### config.mk
export PLATFORM = ihp-sg13g2
export DESIGN_NAME = bus_drvr_fifo
export DESIGN_NICKNAME = d
export VERILOG_FILES = /design/src/rtl/bus_pkg.sv /design/src/rtl/bus_drvr_fifo.sv
export SDC_FILE = /design/constraint.sdc
export NUM_CORES = 1
export LEC_CHECK = 0
export ABC_AREA = 1
export BUFFER_PORTS_ARGS = -buffer_cell sg13g2_buf_2
export CAP_MARGIN = 20
export CORE_MARGIN = 20
export CORE_UTILIZATION = 58
export CTS_CLUSTER_SIZE = 4
export DETAILED_ROUTE_END_ITERATION = 7
export PLACE_DENSITY = 0.86
export SLEW_MARGIN = 20
export SYNTH_ARGS = -nofsm -noshare
export SYNTH_HDL_FRONTEND = slang
export SYNTH_SLANG_ARGS = --single-unit
export TNS_END_PERCENT = 10
### constraint.sdc
create_clock -name clk -period 1.3 [get_ports clk]
set_input_delay 0.065 -clock clk [delete_from_list [all_inputs] [get_ports clk]]
set_output_delay 0.065 -clock clk [all_outputs]
set_load 0.02 [all_outputs]
### src/rtl/bus_pkg.sv
// Shared bus-side definitions: default packet width, default driver FIFO
// depth and the width of the optional statistics counters. The bus driver
// FIFO and the generator/arbiter both pull their defaults from here so the
// two ends of the bus always agree on the word size.
package bus_pkg;

  localparam int PCKG_DEF  = 16;
  localparam int DEPTH_DEF = 4;
  localparam int STAT_W    = 16;

endpackage

### src/rtl/bus_drvr_fifo.sv
// Bus driver FIFO: one instance per agent. The agent pushes packets; the
// generator/arbiter sees pndng/D_pop (first-word-fall-through) and pops.
// Overflow drops the incoming packet; popping an empty FIFO is ignored.
// Both events latch sticky flags that only reset clears.
// Optional build macro BUS_DRVR_FIFO_STATS_EN adds saturating push/pop/drop
// counters as extra outputs.
module bus_drvr_fifo
  import bus_pkg::*;
#(
  parameter int PCKG  = PCKG_DEF,
  parameter int DEPTH = DEPTH_DEF
) (
  input  logic                        clk,
  input  logic                        reset,
  input  logic                        push,
  input  logic [PCKG-1:0]             D_push,
  output logic                        full,
  input  logic                        pop,
  output logic [PCKG-1:0]             D_pop,
  output logic                        pndng,
  output logic [$clog2(DEPTH+1)-1:0]  count,
  output logic                        ovf,
  output logic                        udf
`ifdef BUS_DRVR_FIFO_STATS_EN
  ,
  output logic [STAT_W-1:0]           push_cnt,
  output logic [STAT_W-1:0]           pop_cnt,
  output logic [STAT_W-1:0]           drop_cnt
`endif
);

  localparam int AW = $clog2(DEPTH);
  localparam int CW = $clog2(DEPTH+1);

  logic [PCKG-1:0] mem [DEPTH];
  logic [AW-1:0]   wr_ptr;
  logic [AW-1:0]   rd_ptr;
  logic            push_acc;
  logic            pop_acc;
  logic            push_drop;
  logic            pop_empty;

  // Flags are pure decodes of the registered count, so no combinational path
  // exists from push/pop to full/pndng/count.
  assign full  = (count == CW'(DEPTH));
  assign pndng = (count != '0);

  // A push while full still fits when a pop frees the head slot in the same
  // cycle; a pop while empty never takes the packet being pushed.
  assign push_acc  = push && (!full || pop);
  assign pop_acc   = pop && pndng;
  assign push_drop = push && full && !pop;
  assign pop_empty = pop && !pndng;

  // Head packet is forced to zero whenever nothing is pending.
  assign D_pop = pndng ? mem[rd_ptr] : '0;

  // Packet storage: data only, never reset.
  always_ff @(posedge clk) begin
    if (push_acc) mem[wr_ptr] <= D_push;
  end

  // Pointers, occupancy and sticky error flags.
  always_ff @(posedge clk or posedge reset) begin
    if (reset) begin
      wr_ptr <= '0;
      rd_ptr <= '0;
      count  <= '0;
      ovf    <= 1'b0;
      udf    <= 1'b0;
    end else begin
      if (push_acc) wr_ptr <= wr_ptr + AW'(1);
      if (pop_acc)  rd_ptr <= rd_ptr + AW'(1);
      if (push_acc && !pop_acc)      count <= count + CW'(1);
      else if (!push_acc && pop_acc) count <= count - CW'(1);
      if (push_drop) ovf <= 1'b1;
      if (pop_empty) udf <= 1'b1;
    end
  end

`ifdef BUS_DRVR_FIFO_STATS_EN
  function automatic logic [STAT_W-1:0] sat_inc(input logic [STAT_W-1:0] v);
    return (v == {STAT_W{1'b1}}) ? v : v + STAT_W'(1);
  endfunction

  // Saturating event counters for accepted pushes, accepted pops and drops.
  always_ff @(posedge clk or posedge reset) begin
    if (reset) begin
      push_cnt <= '0;
      pop_cnt  <= '0;
      drop_cnt <= '0;
    end else begin
      if (push_acc)  push_cnt <= sat_inc(push_cnt);
      if (pop_acc)   pop_cnt  <= sat_inc(pop_cnt);
      if (push_drop) drop_cnt <= sat_inc(drop_cnt);
    end
  end
`endif

endmodule
==> After elaboration in Yosys (flattened, before gate mapping) <==
Memories as Yosys holds them, arrays and structs flattened.
Cells that the tools add are included.
{ "classes": {"addsub": 4, "mul": 0, "div": 0, "order_cmp": 0, "n_eq_ne": 1, "shifts": 0, "n_mux": 5, "bitwise": 0, "reduce_logical": 15} }
{ "ops": {"columns": ["operator", "n"], "rows": [
  ["two-way mux 16 bit", 1],
  ["logical AND 1 bit", 7],
  ["two-way mux 3 bit", 2],
  ["zero test 1 bit", 5],
  ["adder 2 x 1 -> 2 bit, second input constant", 2],
  ["adder 3 x 1 -> 3 bit, second input constant", 1],
  ["== test 3 bit, second input constant", 1],
  ["nonzero test 3 bit", 1],
  ["subtractor 3 x 1 -> 3 bit, second input constant", 1],
  ["two-way mux 1 bit", 2],
  ["nonzero test 2 bit", 1],
  ["logical OR 1 bit", 1]
]} }
{ "totals": {"ff_bits": 9, "latchBits": 0, "mem_bits_rw": 64, "romBits": 0, "in_bits": 20, "memories": 1} }
{ "memory_table": {"columns": ["name", "words", "width", "read_ports", "rd_ports_with_merged_regs", "wr", "line_no", "rtl"], "rows": [
  ["mem", 4, 16, 1, 0, 1, "bus_drvr_fifo.sv:35", "logic [PCKG-1:0] mem [DEPTH];"]
]} }

==> Logic depth before layout (Yosys ltp) <==
Gate-level depths: netlist (run 1).
{ "logic_depth": {"ltp_word": 8, "mapped_depth": 9, "depth_no_buf": 8} }

==> Worst setup path before layout (run 1) <==
No wires, ideal clock.
{ "synth_timing": {"path_type": "reg-to-reg", "start": "register count[1]", "end": "memory mem[1][0] (netlist bit)", "setup_time_ns": 0.126, "t_arrival_ns": 0.892, "path_slack_ns": 0.282, "path_stages_with_launch": 9, "n_path_buf": 2, "period_less_slack_ns": 1.018, "path_cell_list": "dfrbpq_1 > nor2_2 > nand3_1 > nand2_2 > inv_4 > nand3_1 > buf_8 > buf_16 > o21ai_1"} }
{ "synth_between": {"elab_chain_cells": 6} }
{ "synth_rtl": {"columns": ["element", "line_no", "rtl"], "rows": [
  ["start: declaration", "bus_drvr_fifo.sv:21", "output logic [$clog2(DEPTH+1)-1:0] count,"],
  ["start signal: assignment", "bus_drvr_fifo.sv:74", "if (push_acc && !pop_acc) count <= count + CW'(1);"],
  ["start signal: assignment", "bus_drvr_fifo.sv:75", "else if (!push_acc && pop_acc) count <= count - CW'(1);"],
  ["== test 3 bit", "bus_drvr_fifo.sv:45", "assign full = (count == CW'(DEPTH));"],
  ["zero test 1 bit", "bus_drvr_fifo.sv:50", "assign push_acc = push && (!full || pop);"],
  ["logical OR 1 bit", "bus_drvr_fifo.sv:50", null],
  ["logical AND 1 bit", "bus_drvr_fifo.sv:50", null],
  ["two-way mux 1 bit", "bus_drvr_fifo.sv:60", "if (push_acc) mem[wr_ptr] <= D_push;"],
  ["two-way mux 1 bit (not written as such)", "bus_drvr_fifo.sv:60", null],
  ["end: declaration", "bus_drvr_fifo.sv:35", null]
]} }
Every way passes these cells.

==> Final worst setup path (run 1) <==
{ "layout_timing": {"start": "register rd_ptr[0]", "end": "output port D_pop[11]"} }
{ "layout_between": {"elab_chain_cells": 2} }
{ "layout_rtl": {"columns": ["element", "line_no", "rtl"], "rows": [
  ["start: declaration", "bus_drvr_fifo.sv:37", "logic [AW-1:0] rd_ptr;"],
  ["start signal: assignment", "bus_drvr_fifo.sv:73", "if (pop_acc) rd_ptr <= rd_ptr + AW'(1);"],
  ["memory read (4 x 16 bit)", null, null],
  ["two-way mux 16 bit", "bus_drvr_fifo.sv:56", "assign D_pop = pndng ? mem[rd_ptr] : '0;"],
  ["end: declaration", "bus_drvr_fifo.sv:19", "output logic [PCKG-1:0] D_pop,"]
]} }
Every way passes these cells.

==> summary.md, run 1 <==
| Metric | Value |
|---|---|
| Initial Utilization | `61.8%` |
| Final-report setup violation count | `0` |
| Max Freq | `0.806 GHz` |
| Biggest cell delay along the critical path | `0.21 ns` |
| Worst vdd ir | `16.1 mV` |
| CP Class | `reg -> out` |
| Final Max Tran Viols | `0` |
| Cells on worst reg2reg path | `9` |
| I/O Buffers | `42` |
| Clock buffer depth | `2` |
| Top-count cell post-synth | `o21ai_1` |
| Maxcap violations | `0` |
| DR WL/cell | `21.6 microns` |
| Final Hold Vio Count | `0` |
| Layout cell share with drive strength beyond 1 | `20.1%` |
| Unrepaired setup endpoints after global routing | `yes` |
| Simple-gate share of the synthesized area | `16.7%` |
| Max-fanout violation count | `1` |
| Setup TNS | `0 ns` |
| Fill count | `463` |
| Area of the die | `21900 sq um` |
| Cell count of the worst hold path | `2` |
| Worst-path maximum fanout | `8` |
| DRC viols | `0` |
| Outcome | `finished, violations left` |
| Buf/Inv on CP | `3` |
| Initial antenna violation count | `0` |
| Layout net count | `583` |
| Slew HR | `90.4%` |
| Failing checks | `max-fanout violations` |
| Critical path depth | `6` |
| XOR/XNOR Fraction of Synth Area | `1.29%` |
| Top FF cell, synth | `dfrbpq_1` |
| Dominant cell type by area after synthesis | `dfrbpq_1` |
| Unique cell type count in the Yosys netlist | `20` |
| Initial DRC Count | `274` |
| Tmin final | `1.24 ns` |
| Die height | `148 microns` |
| Post-synth top cells | `82 x o21ai_1, 73 x dfrbpq_1, 61 x nand2_1` |
| Synthesis-stage register bit count | `73` |
| Net switching power | `0.00293 W` |
| Routability cong. | `0.492` |
| CTS root buffer | `buf_4` |
| Worst slew pin tran | `0.242 ns` |
| Non-Filler Instances | `568` |
| Fin worst setup slack | `0.0590 ns` |
| Site row count | `27` |
| Combinational family with the most area after synthesis | `simple AND/OR/NAND/NOR gates` |
| Part of the power in combinational logic | `34.8%` |
| H-tree depth | `4` |
| Crit path max-delay family | `buffers and inverters` |
| Placed insts | `523` |
| Total Routing Usage GR | `7.69%` |
| Reg clk slew, reported paths | `0.03 ns` |
| Critical Path Sink Type | `output port` |
| CTS buffer count | `17` |
| Synthesized area | `6780 sq um` |
| Critical-path top delay cell | `dfrbpq_2` |
| Largest net degree at the start of global routing | `17` |
| Worst path required time | `1.24 ns` |
| Antenna fix cells | `0` |
| Pre-CTS setup slack | `0.108 ns` |
| First-pass iteration count of the detailed router | `4` |
| Compound-Gate Fraction of Synth Area | `15.6%` |
| Tap Count | `0` |
| Sequential area share after synthesis | `52.8%` |
| Drt via density | `5.52` |
| Mean Syn Cell Area | `16.8 sq um` |
| Final core utilization | `75.0%` |
| Worst EP arrival | `1.18 ns` |
| Static Leakage | `235 nW` |
| Core area | `11000 sq um` |
| Vias in the first global route | `3032` |
| CTS tree | `done` |
| Largest cells by area after synthesis | `dfrbpq_1 53%, o21ai_1 11%, nand2_1 6.5%` |
| Clk_skew | `0.00469 ns` |
| Gate Count Post-Synth | `404` |
| Area Growth Syn to Fin | `21.5%` |
| DR vias | `3135` |
| Switching Fraction | `29.9%` |
| Sequential cell fraction of total power | `49.4%` |
| Synth top area share | `52.8%` |
| Critical-path cell list | `buf_2 -> buf_4 -> nand2b_1 -> nand3_1 -> a21oi_2 -> buf_8` |
| Hpwl dp | `8.69 mm` |
| Design Power | `0.00980 W` |
| Crit start category | `flop` |
| Routed wire length | `12.3 mm` |
| Internal power | `0.00687 W` |
| Clk sinks | `73` |
| PD cells | `1190 nW/um^2` |
| Die W | `148 microns` |
| Worst-Skew Late Latency | `0.33 ns` |
| Total congestion overflow | `0` |
| Final period util | `95.5%` |
| I/O pin count | `43` |
| Yosys Warn Count | `1` |
| Clk pwr share | `15.8%` |
| Post-route ant nets | `0` |
| First-pass GRT wire length | `19.0 mm` |
| Mux share of post-synthesis cell area | `0%` |
| Hold Path Class | `reg -> reg` |
power groups by stage:
stage                     Clock [W]  Sequential, W  Combinational [W]
final                       0.00155        0.00485            0.00341
after global routing        0.00166        0.00492            0.00374
after CTS                   0.00156        0.00483            0.00317
after detailed placement          0        0.00485            0.00305
after global placement            0        0.00480            0.00295
after floorplan                   0        0.00475            0.00242
flip-flops by register name (all words and copies together) (netlist names):
register / count
mem: 64
ovf: 1
wr_ptr: 2
rd_ptr: 2
count: 3
udf: 1
per-stage QoR:
step | cell area (sq um) | hold WS [ns]
after floorplan | 7230 | 0.198
after global placement | 7320 | 0.269
after detailed placement | 7320 | 0.272
after CTS | 8090 | 0.282
after global routing | 8230 | 0.301
final | 8230 | 0.286
final timing paths:
check / to / start / slack (ns)
min: ovf / ovf / 0.29
min reg2reg: ovf / ovf / 0.29
max reg2reg: mem[3][11] / count[1] / 0.11
max in group asynchronous: wr_ptr[1] / reset / 0.67
min in group asynchronous: count[1] / reset / 0.32
max: D_pop[11] / rd_ptr[0] / 0.06
cells in the final DEF (no fill, tap or decap):
| master | netlist | routed |
|---|---|---|
| o21ai_1 | 82 | 82 |
| dfrbpq_1 | 73 | 69 |
| tiehi | 1 | 64 |
| nand2_1 | 61 | 60 |
| buf_2 | 3 | 52 |
| inv_1 | 46 | 51 |
| nand2b_1 | 32 | 32 |
| a21oi_1 | 33 | 28 |
| nand3_1 | 22 | 22 |
| buf_8 | 7 | 20 |
| dlygate4sd3_1 | 0 | 19 |
| buf_1 | 8 | 16 |
| nand2_2 | 14 | 15 |
| buf_4 | 0 | 14 |
| xnor2_1 | 6 | 6 |
| a21oi_2 | 0 | 5 |
| dfrbpq_2 | 0 | 4 |
| nor2_1 | 2 | 2 |
| inv_4 | 1 | 2 |
| nor2_2 | 1 | 1 |
| nand4_1 | 1 | 1 |
| a21o_1 | 1 | 1 |
| inv_2 | 0 | 1 |
| nor3_1 | 1 | 1 |
routing by layer:
metal   wire length (microns)  vias up  GRT usage, %
Metal1                      -     1622             -
Metal2                   7000     1431          20.8
Metal3                   4830       82          11.0
Metal4                    427        0         0.213
Metal5                      0        -             0
worst min-delay path, stage by stage (launching register included):
cell and delay (ns):
dfrbpq_1 0.18, inv_1 0.03, o21ai_1 0.04
area by class of cell:
class | count | area, sq um | share of cell area (%)
clock buffers | 17 | 392 | 4.76
clock inverters | 7 | 38.1 | 0.463
inverters | 47 | 269 | 3.26
multi-input cells | 256 | 2300 | 28.0
flip-flops and latches | 73 | 3580 | 43.5
tie cells | 64 | 464 | 5.64
repair buffers | 104 | 1180 | 14.3
cell families after synthesis:
| family | after synthesis |
|---|---|
| flip-flops | 73 |
| AO/OA/AOI/OAI | 116 |
| AND/OR/NAND/NOR | 134 |
| XOR/XNOR | 6 |
| other | 1 |
| buffers and inverters | 74 |
what timing repair did:
item                                    4_1_cts  5_1_grt
endpoints found under the setup margin       14       28
gates resized for setup                      12       26
hold endpoints to repair                     60        0
setup buffers                                 0        2
gates cloned                                  0        0
pin swaps                                     0        4
hold buffers                                 19        0
(Power assumes the default switching activity.)
==> inputs of run 2 (changes only) <==
--- a/config.mk
+++ b/config.mk
@@ -8,7 +8,6 @@
 export ABC_AREA = 1
 export BUFFER_PORTS_ARGS = -buffer_cell sg13g2_buf_2
 export CAP_MARGIN = 20
-export CORE_MARGIN = 20
 export CORE_UTILIZATION = 58
 export CTS_CLUSTER_SIZE = 4
 export DETAILED_ROUTE_END_ITERATION = 7
==> run 2 against run 1 <==
The flow still finishes with violations (max-fanout violations). Sequential power is essentially flat. Core utilization shrank 2.8 points. Combinational power shrank 1%. Flip-flop and latch count is the same. Register-to-register slack gained 0.02 ns. Clock skew shrank 0.0013 ns. Design area shrank 0.13%. Final cell count grew 0.70%. First-iteration DRC count shrank 28%. Wire length shrank 6.1%. Die area shrank 6.6%. Critical endpoint is now D_pop[9]. Largest cell class unchanged.
==> summary.md, run 2 (synthesis results as in run 1) <==
| Metric | Value |
|---|---|
| Outcome | `finished, violations left` |
| Failing checks | `max-fanout violations` |
| CP Capture Point | `D_pop[9]` |
| Crit start category | `flop` |
| Switching Fraction | `29.7%` |
| Vias in the first global route | `3123` |
| I/O Buffers | `42` |
| Maxcap violations | `0` |
| Design Power | `0.00975 W` |
| Worst path required time | `1.24 ns` |
| PD cells | `1190 nW/um^2` |
| Placed cell area | `7310 sq um` |
| Max-fanout violation count | `1` |
| Final Max Tran Viols | `0` |
| Initial DRC Count | `198` |
| Final period util | `94.2%` |
| Initial Utilization | `59.6%` |
| CTS root buffer | `buf_4` |
| Hpwl dp | `8.42 mm` |
| Clock buffer depth | `2` |
| Initial antenna violation count | `0` |
| Largest net degree at the start of global routing | `17` |
| CTS buffer count | `17` |
| Site row count | `28` |
| H-tree depth | `4` |
| CTS tree | `done` |
| Static Leakage | `261 nW` |
| Fin worst setup slack | `0.0754 ns` |
| Net switching power | `0.00289 W` |
| DR vias | `3097` |
| Layout net count | `587` |
| Clk_skew | `0.00334 ns` |
| Layout cell share with drive strength beyond 1 | `19.6%` |
| Max reg flops | `64` |
| Worst-Skew Late Latency | `0.34 ns` |
| Cells on worst reg2reg path | `9` |
| Total Routing Usage GR | `8.23%` |
| Reg clk slew, reported paths | `0.03 ns` |
| Clk sinks | `73` |
| Crit path launch | `rd_ptr[0]` |
| Hold Path Class | `reg -> reg` |
| Routed wire length | `11.5 mm` |
| Worst vdd ir | `24.2 mV` |
| R2R Path Start | `count[1]` |
| Final Hold Vio Count | `0` |
| Worst-path maximum fanout | `6` |
| I/O pin count | `43` |
| Internal power | `0.00686 W` |
| Clk pwr share | `16.0%` |
| Final-report setup violation count | `0` |
| Largest Register | `mem` |
| Worst slew pin tran | `0.204 ns` |
| Routability cong. | `0.482` |
| Commonest non-fill, non-tap cell in the layout | `o21ai_1` |
| Unrepaired setup endpoints after global routing | `yes` |
| Slew HR | `91.9%` |
| Drt via density | `5.41` |
| CP Class | `reg -> out` |
| Tmin final | `1.22 ns` |
| Critical Path Sink Type | `output port` |
| Sequential cell fraction of total power | `49.5%` |
| Core area | `11400 sq um` |
| Final instance area | `8220 sq um` |
| Max Freq | `0.817 GHz` |
| Tap Count | `0` |
| Part of the power in combinational logic | `34.5%` |
| Die height | `143 microns` |
| Area Growth Syn to Fin | `21.3%` |
| Die W | `143 microns` |
| Final core utilization | `72.2%` |
| First-pass GRT wire length | `18.8 mm` |
| DRC viols | `0` |
| Largest registers | `mem (64), count (3)` |
| Worst EP arrival | `1.16 ns` |
| Area of the die | `20500 sq um` |
| Reg2reg end | `mem[0][11]` |
| Total congestion overflow | `0` |
| R2R setup slack | `0.13 ns` |
| Pre-CTS setup slack | `0.0871 ns` |
| Antenna fix cells | `0` |
| Most frequent cells in the layout | `82 x o21ai_1, 72 x dfrbpq_1, 64 x tiehi` |
| Post-route ant nets | `0` |
| DR WL/cell | `20.1 microns` |
| First-pass iteration count of the detailed router | `4` |
run 2: cell count changes in the layout (fill, tap and decap cells not counted), sizes merged:
cell / previous run / this run
buf: 102 / 106
run 2: cell type report:
cell class	count	area [sq um]
clock buffer	17	392
timing repair buffer	108	1170
inverter	47	278
sequential	73	3580
multi-input combinational	256	2300
fill	490	3160
clock inverter	7	38.1
tie	64	464
run 2: worst min-delay path by stage:
stage,startpoint,end,slack [ns],cells after the start
5_1_grt,mem[0][1],mem[0][1],0.30,2
6_report,mem[0][1],mem[0][1],0.29,2
4_1_cts,mem[0][8],mem[0][8],0.29,2
2_1_floorplan,pop,udf,0.20,1
3_3_place_gp,rd_ptr[1],rd_ptr[1],0.27,1
3_5_place_dp,pop,udf,0.28,2
run 2: power groups by stage:
stage                     Sequential [W]  Combinational (W)  Clock [W]
after global placement           0.00481            0.00290          0
final                            0.00482            0.00336    0.00156
after CTS                        0.00482            0.00311    0.00158
after global routing             0.00490            0.00375    0.00168
after floorplan                  0.00475            0.00242          0
after detailed placement         0.00484            0.00301          0
run 2: stage by stage:
step                      hold WS, ns  std cells  TNS, ns
final                           0.289        572        0
after global routing            0.302        572  -0.0843
after CTS                       0.289        569        0
after detailed placement        0.275        526        0
after global placement          0.270        526        0
after floorplan                 0.198        467        0
run 2: layer usage:
layer	track usage, %	routed length (microns)	up-vias
Metal5	0	19	-
Metal1	-	-	1631
Metal3	12.4	4620	92
Metal2	21.4	6450	1372
Metal4	0.114	412	2
run 2: repair_timing:
action                     4_1_cts  5_1_grt
setup endpoints to repair       16       34
cloned                           0        0
resized for setup               11       27
hold endpoints to repair        65        0
hold buffers                    19        0
setup buffers                    0        3
pin swaps                        0        2
run 2: critical path, cell delays in order (launching register included):
cell and delay, ns:
dfrbpq_2 0.22, inv_4 0.04, buf_4 0.09, buf_2 0.11, nand2b_1 0.05, nand3_1 0.10
a21oi_2 0.11, buf_8 0.09
==> inputs of run 3 (changes only) <==
--- a/config.mk
+++ b/config.mk
@@ -6,13 +6,14 @@
 export NUM_CORES = 1
 export LEC_CHECK = 0
 export ABC_AREA = 1
+export ABC_CLOCK_PERIOD_IN_PS = 1300
 export BUFFER_PORTS_ARGS = -buffer_cell sg13g2_buf_2
 export CAP_MARGIN = 20
 export CORE_UTILIZATION = 58
 export CTS_CLUSTER_SIZE = 4
 export DETAILED_ROUTE_END_ITERATION = 7
 export PLACE_DENSITY = 0.86
-export SLEW_MARGIN = 20
+export SLEW_MARGIN = 30
 export SYNTH_ARGS = -nofsm -noshare
 export SYNTH_HDL_FRONTEND = slang
 export SYNTH_SLANG_ARGS = --single-unit
==> constraint.sdc (replaced) <==
create_clock -name clk -period 1.3 [get_ports clk]
set_input_delay 0.13 -clock clk [delete_from_list [all_inputs] [get_ports clk]]
set_output_delay 0.13 -clock clk [all_outputs]
set_load 0.02 [all_outputs]
==> run 3 against run 2 <==
The flow still finishes with violations (max-fanout violations). Clock power barely moved. Die area did not move. Sequential share of layout area up 1.4 points. Design area shrank 2.9%. Power about the same. Via count shrank 0.16%. Maximum frequency decreased by 1.8%. Highest routed layer is now Metal4. Sequential power hardly changed. Non-clock buffer count fell by 16. Flip-flop and latch count unchanged.
==> summary.md, run 3 (synthesis results as in run 1) <==
| Metric | Value |
|---|---|
| Worst slew pin tran | `0.252 ns` |
| First-pass iteration count of the detailed router | `4` |
| Worst vdd ir | `12.5 mV` |
| Max reg flops | `64` |
| Failing checks | `max-fanout violations` |
| CTS buffer count | `17` |
| Hpwl dp | `8.61 mm` |
| Total congestion overflow | `0` |
| Initial antenna violation count | `0` |
| CTS tree | `done` |
| I/O pin count | `43` |
| GR peak layer | `Metal2` |
| Total Routing Usage GR | `8.10%` |
| Commonest non-fill, non-tap cell in the layout | `o21ai_1` |
| Non-Filler Instances | `556` |
| Critical-path cell list | `inv_8 -> buf_1 -> nand2b_1 -> nand3_1 -> a21oi_1 -> buf_2` |
| Final hold slack | `0.0345 ns` |
| Worst-path maximum fanout | `7` |
| Core area | `11400 sq um` |
| Max-fanout violation count | `1` |
| Fin worst setup slack | `0.0528 ns` |
| Initial DRC Count | `211` |
| Crit start category | `flop` |
| GR Util Metal3 | `12.2%` |
| Critical Path Sink Type | `output port` |
| Maxcap violations | `0` |
| Die height | `143 microns` |
| Metal2 usage | `21.1%` |
| Max Freq | `0.802 GHz` |
| Worst-Skew Late Latency | `0.33 ns` |
| DR vias | `3092` |
| Clk_skew | `0.00244 ns` |
| Pre-CTS setup slack | `0.0429 ns` |
| Largest registers | `mem (64), count (3)` |
| Placed insts | `522` |
| Largest net degree at the start of global routing | `17` |
| Layout net count | `571` |
| DRC viols | `0` |
| Tmin final | `1.25 ns` |
| Outcome | `finished, violations left` |
| Unrepaired setup endpoints after global routing | `yes` |
| Drt via density | `5.56` |
| CTS root buffer | `buf_4` |
| H-tree depth | `4` |
| Clock buffer depth | `2` |
| Final period util | `95.9%` |
| CP Class | `reg -> out` |
| Site row count | `28` |
| Fill count | `511` |
| Reg clk slew, reported paths | `0.03 ns` |
| Worst path required time | `1.17 ns` |
| Routed wire length | `12.0 mm` |
| Metal4 Use GR | `0.182%` |
| Critical-path top delay cell | `dfrbpq_2` |
| Routability cong. | `0.484` |
| Initial Utilization | `59.6%` |
| Hold Path Class | `in -> reg` |
| Static Leakage | `270 nW` |
| Crit path max-delay family | `buffers and inverters` |
| Die W | `143 microns` |
| Worst EP arrival | `1.12 ns` |
| Final Max Tran Viols | `0` |
| Area Growth Syn to Fin | `17.8%` |
| Slew HR | `90.0%` |
| Antenna fix cells | `0` |
| Tap Count | `0` |
| I/O Buffers | `42` |
| Most frequent cells in the layout | `82 x o21ai_1, 69 x dfrbpq_1, 64 x tiehi` |
| PD cells | `1220 nW/um^2` |
| Layout cell share with drive strength beyond 1 | `20.0%` |
| Area of the die | `20500 sq um` |
| Clk sinks | `73` |
| Post-route ant nets | `0` |
| Final Hold Vio Count | `0` |
| Buf/Inv on CP | `3` |
| DR WL/cell | `21.6 microns` |
| Largest Register | `mem` |
| Vias in the first global route | `2951` |
| First-pass GRT wire length | `18.5 mm` |
| Final-report setup violation count | `0` |
| Biggest cell delay along the critical path | `0.24 ns` |
-- run 3: changes by cell type in the layout (fill, tap and decap cells not counted), sizes merged --
cell	before	now
dlygate4sd3	19	2
buf	106	107
-- run 3: routing by layer --
layer / routed length (microns) / part of all wire (%)
Metal3: 4710 / 39
Metal4: 789 / 6.6
Metal2: 6520 / 54
Metal5: 0 / 0
-- run 3: final timing paths --
check,startpoint,end,slack (ns),cells past startpoint
hold reg to reg,udf,udf,0.28,1
max in group asynchronous,reset,ovf,0.60,4
hold / removal,D_push[8],mem[0][8],0.03,3
min in group asynchronous,reset,count[1],0.39,3
setup reg to reg,count[1],mem[2][6],0.12,7
setup / recovery,rd_ptr[0],D_pop[12],0.05,6
-- run 3: area by class of cell --
class / count / area [sq um] / area share, %
multi-input cells: 256 / 2300 / 28.8
flip-flops and latches: 73 / 3580 / 44.9
tie cells: 64 / 464 / 5.82
repair buffers: 92 / 924 / 11.6
clock inverters: 7 / 38.1 / 0.477
clock buffers: 17 / 392 / 4.91
inverters: 47 / 285 / 3.57
-- run 3: through the flow --
| step | area [sq um] | util, % | total power (W) | setup TNS [ns] |
|---|---|---|---|---|
| 2_1_floorplan | 7230 | - | 0.00717 | 0 |
| 3_3_place_gp | 7300 | 64.2 | 0.00774 | 0 |
| 3_5_place_dp | 7300 | 64.2 | 0.00788 | 0 |
| 4_1_cts | 7810 | 68.6 | 0.00954 | 0 |
| 5_1_grt | 7990 | 70.2 | 0.0103 | -0.227 |
| 6_report | 7990 | 70.2 | 0.00976 | 0 |
-- run 3: what timing repair did --
item	CTS	global route
setup buffers	0	9
endpoints found under the setup margin	16	52
pin swaps	0	2
hold endpoints to repair	2	0
gates cloned	0	0
hold buffers	2	0
resized for setup	13	22
-- run 3: report_power, final --
group	switching, W	internal, W	total (W)
sequential	0.000401	0.00445	0.00485
combinational	0.00191	0.00144	0.00336
clock	0.000606	0.000942	0.00155
-- run 3: worst reg2reg max path: cells and delay by family (launching register included) --
kind | cells | stage delay, ns
and+or+nand+nor | 4 | 0.46
buffers and inverters | 2 | 0.25
DFF | 1 | 0.21
AOI/OAI and AO/OA | 1 | 0.12
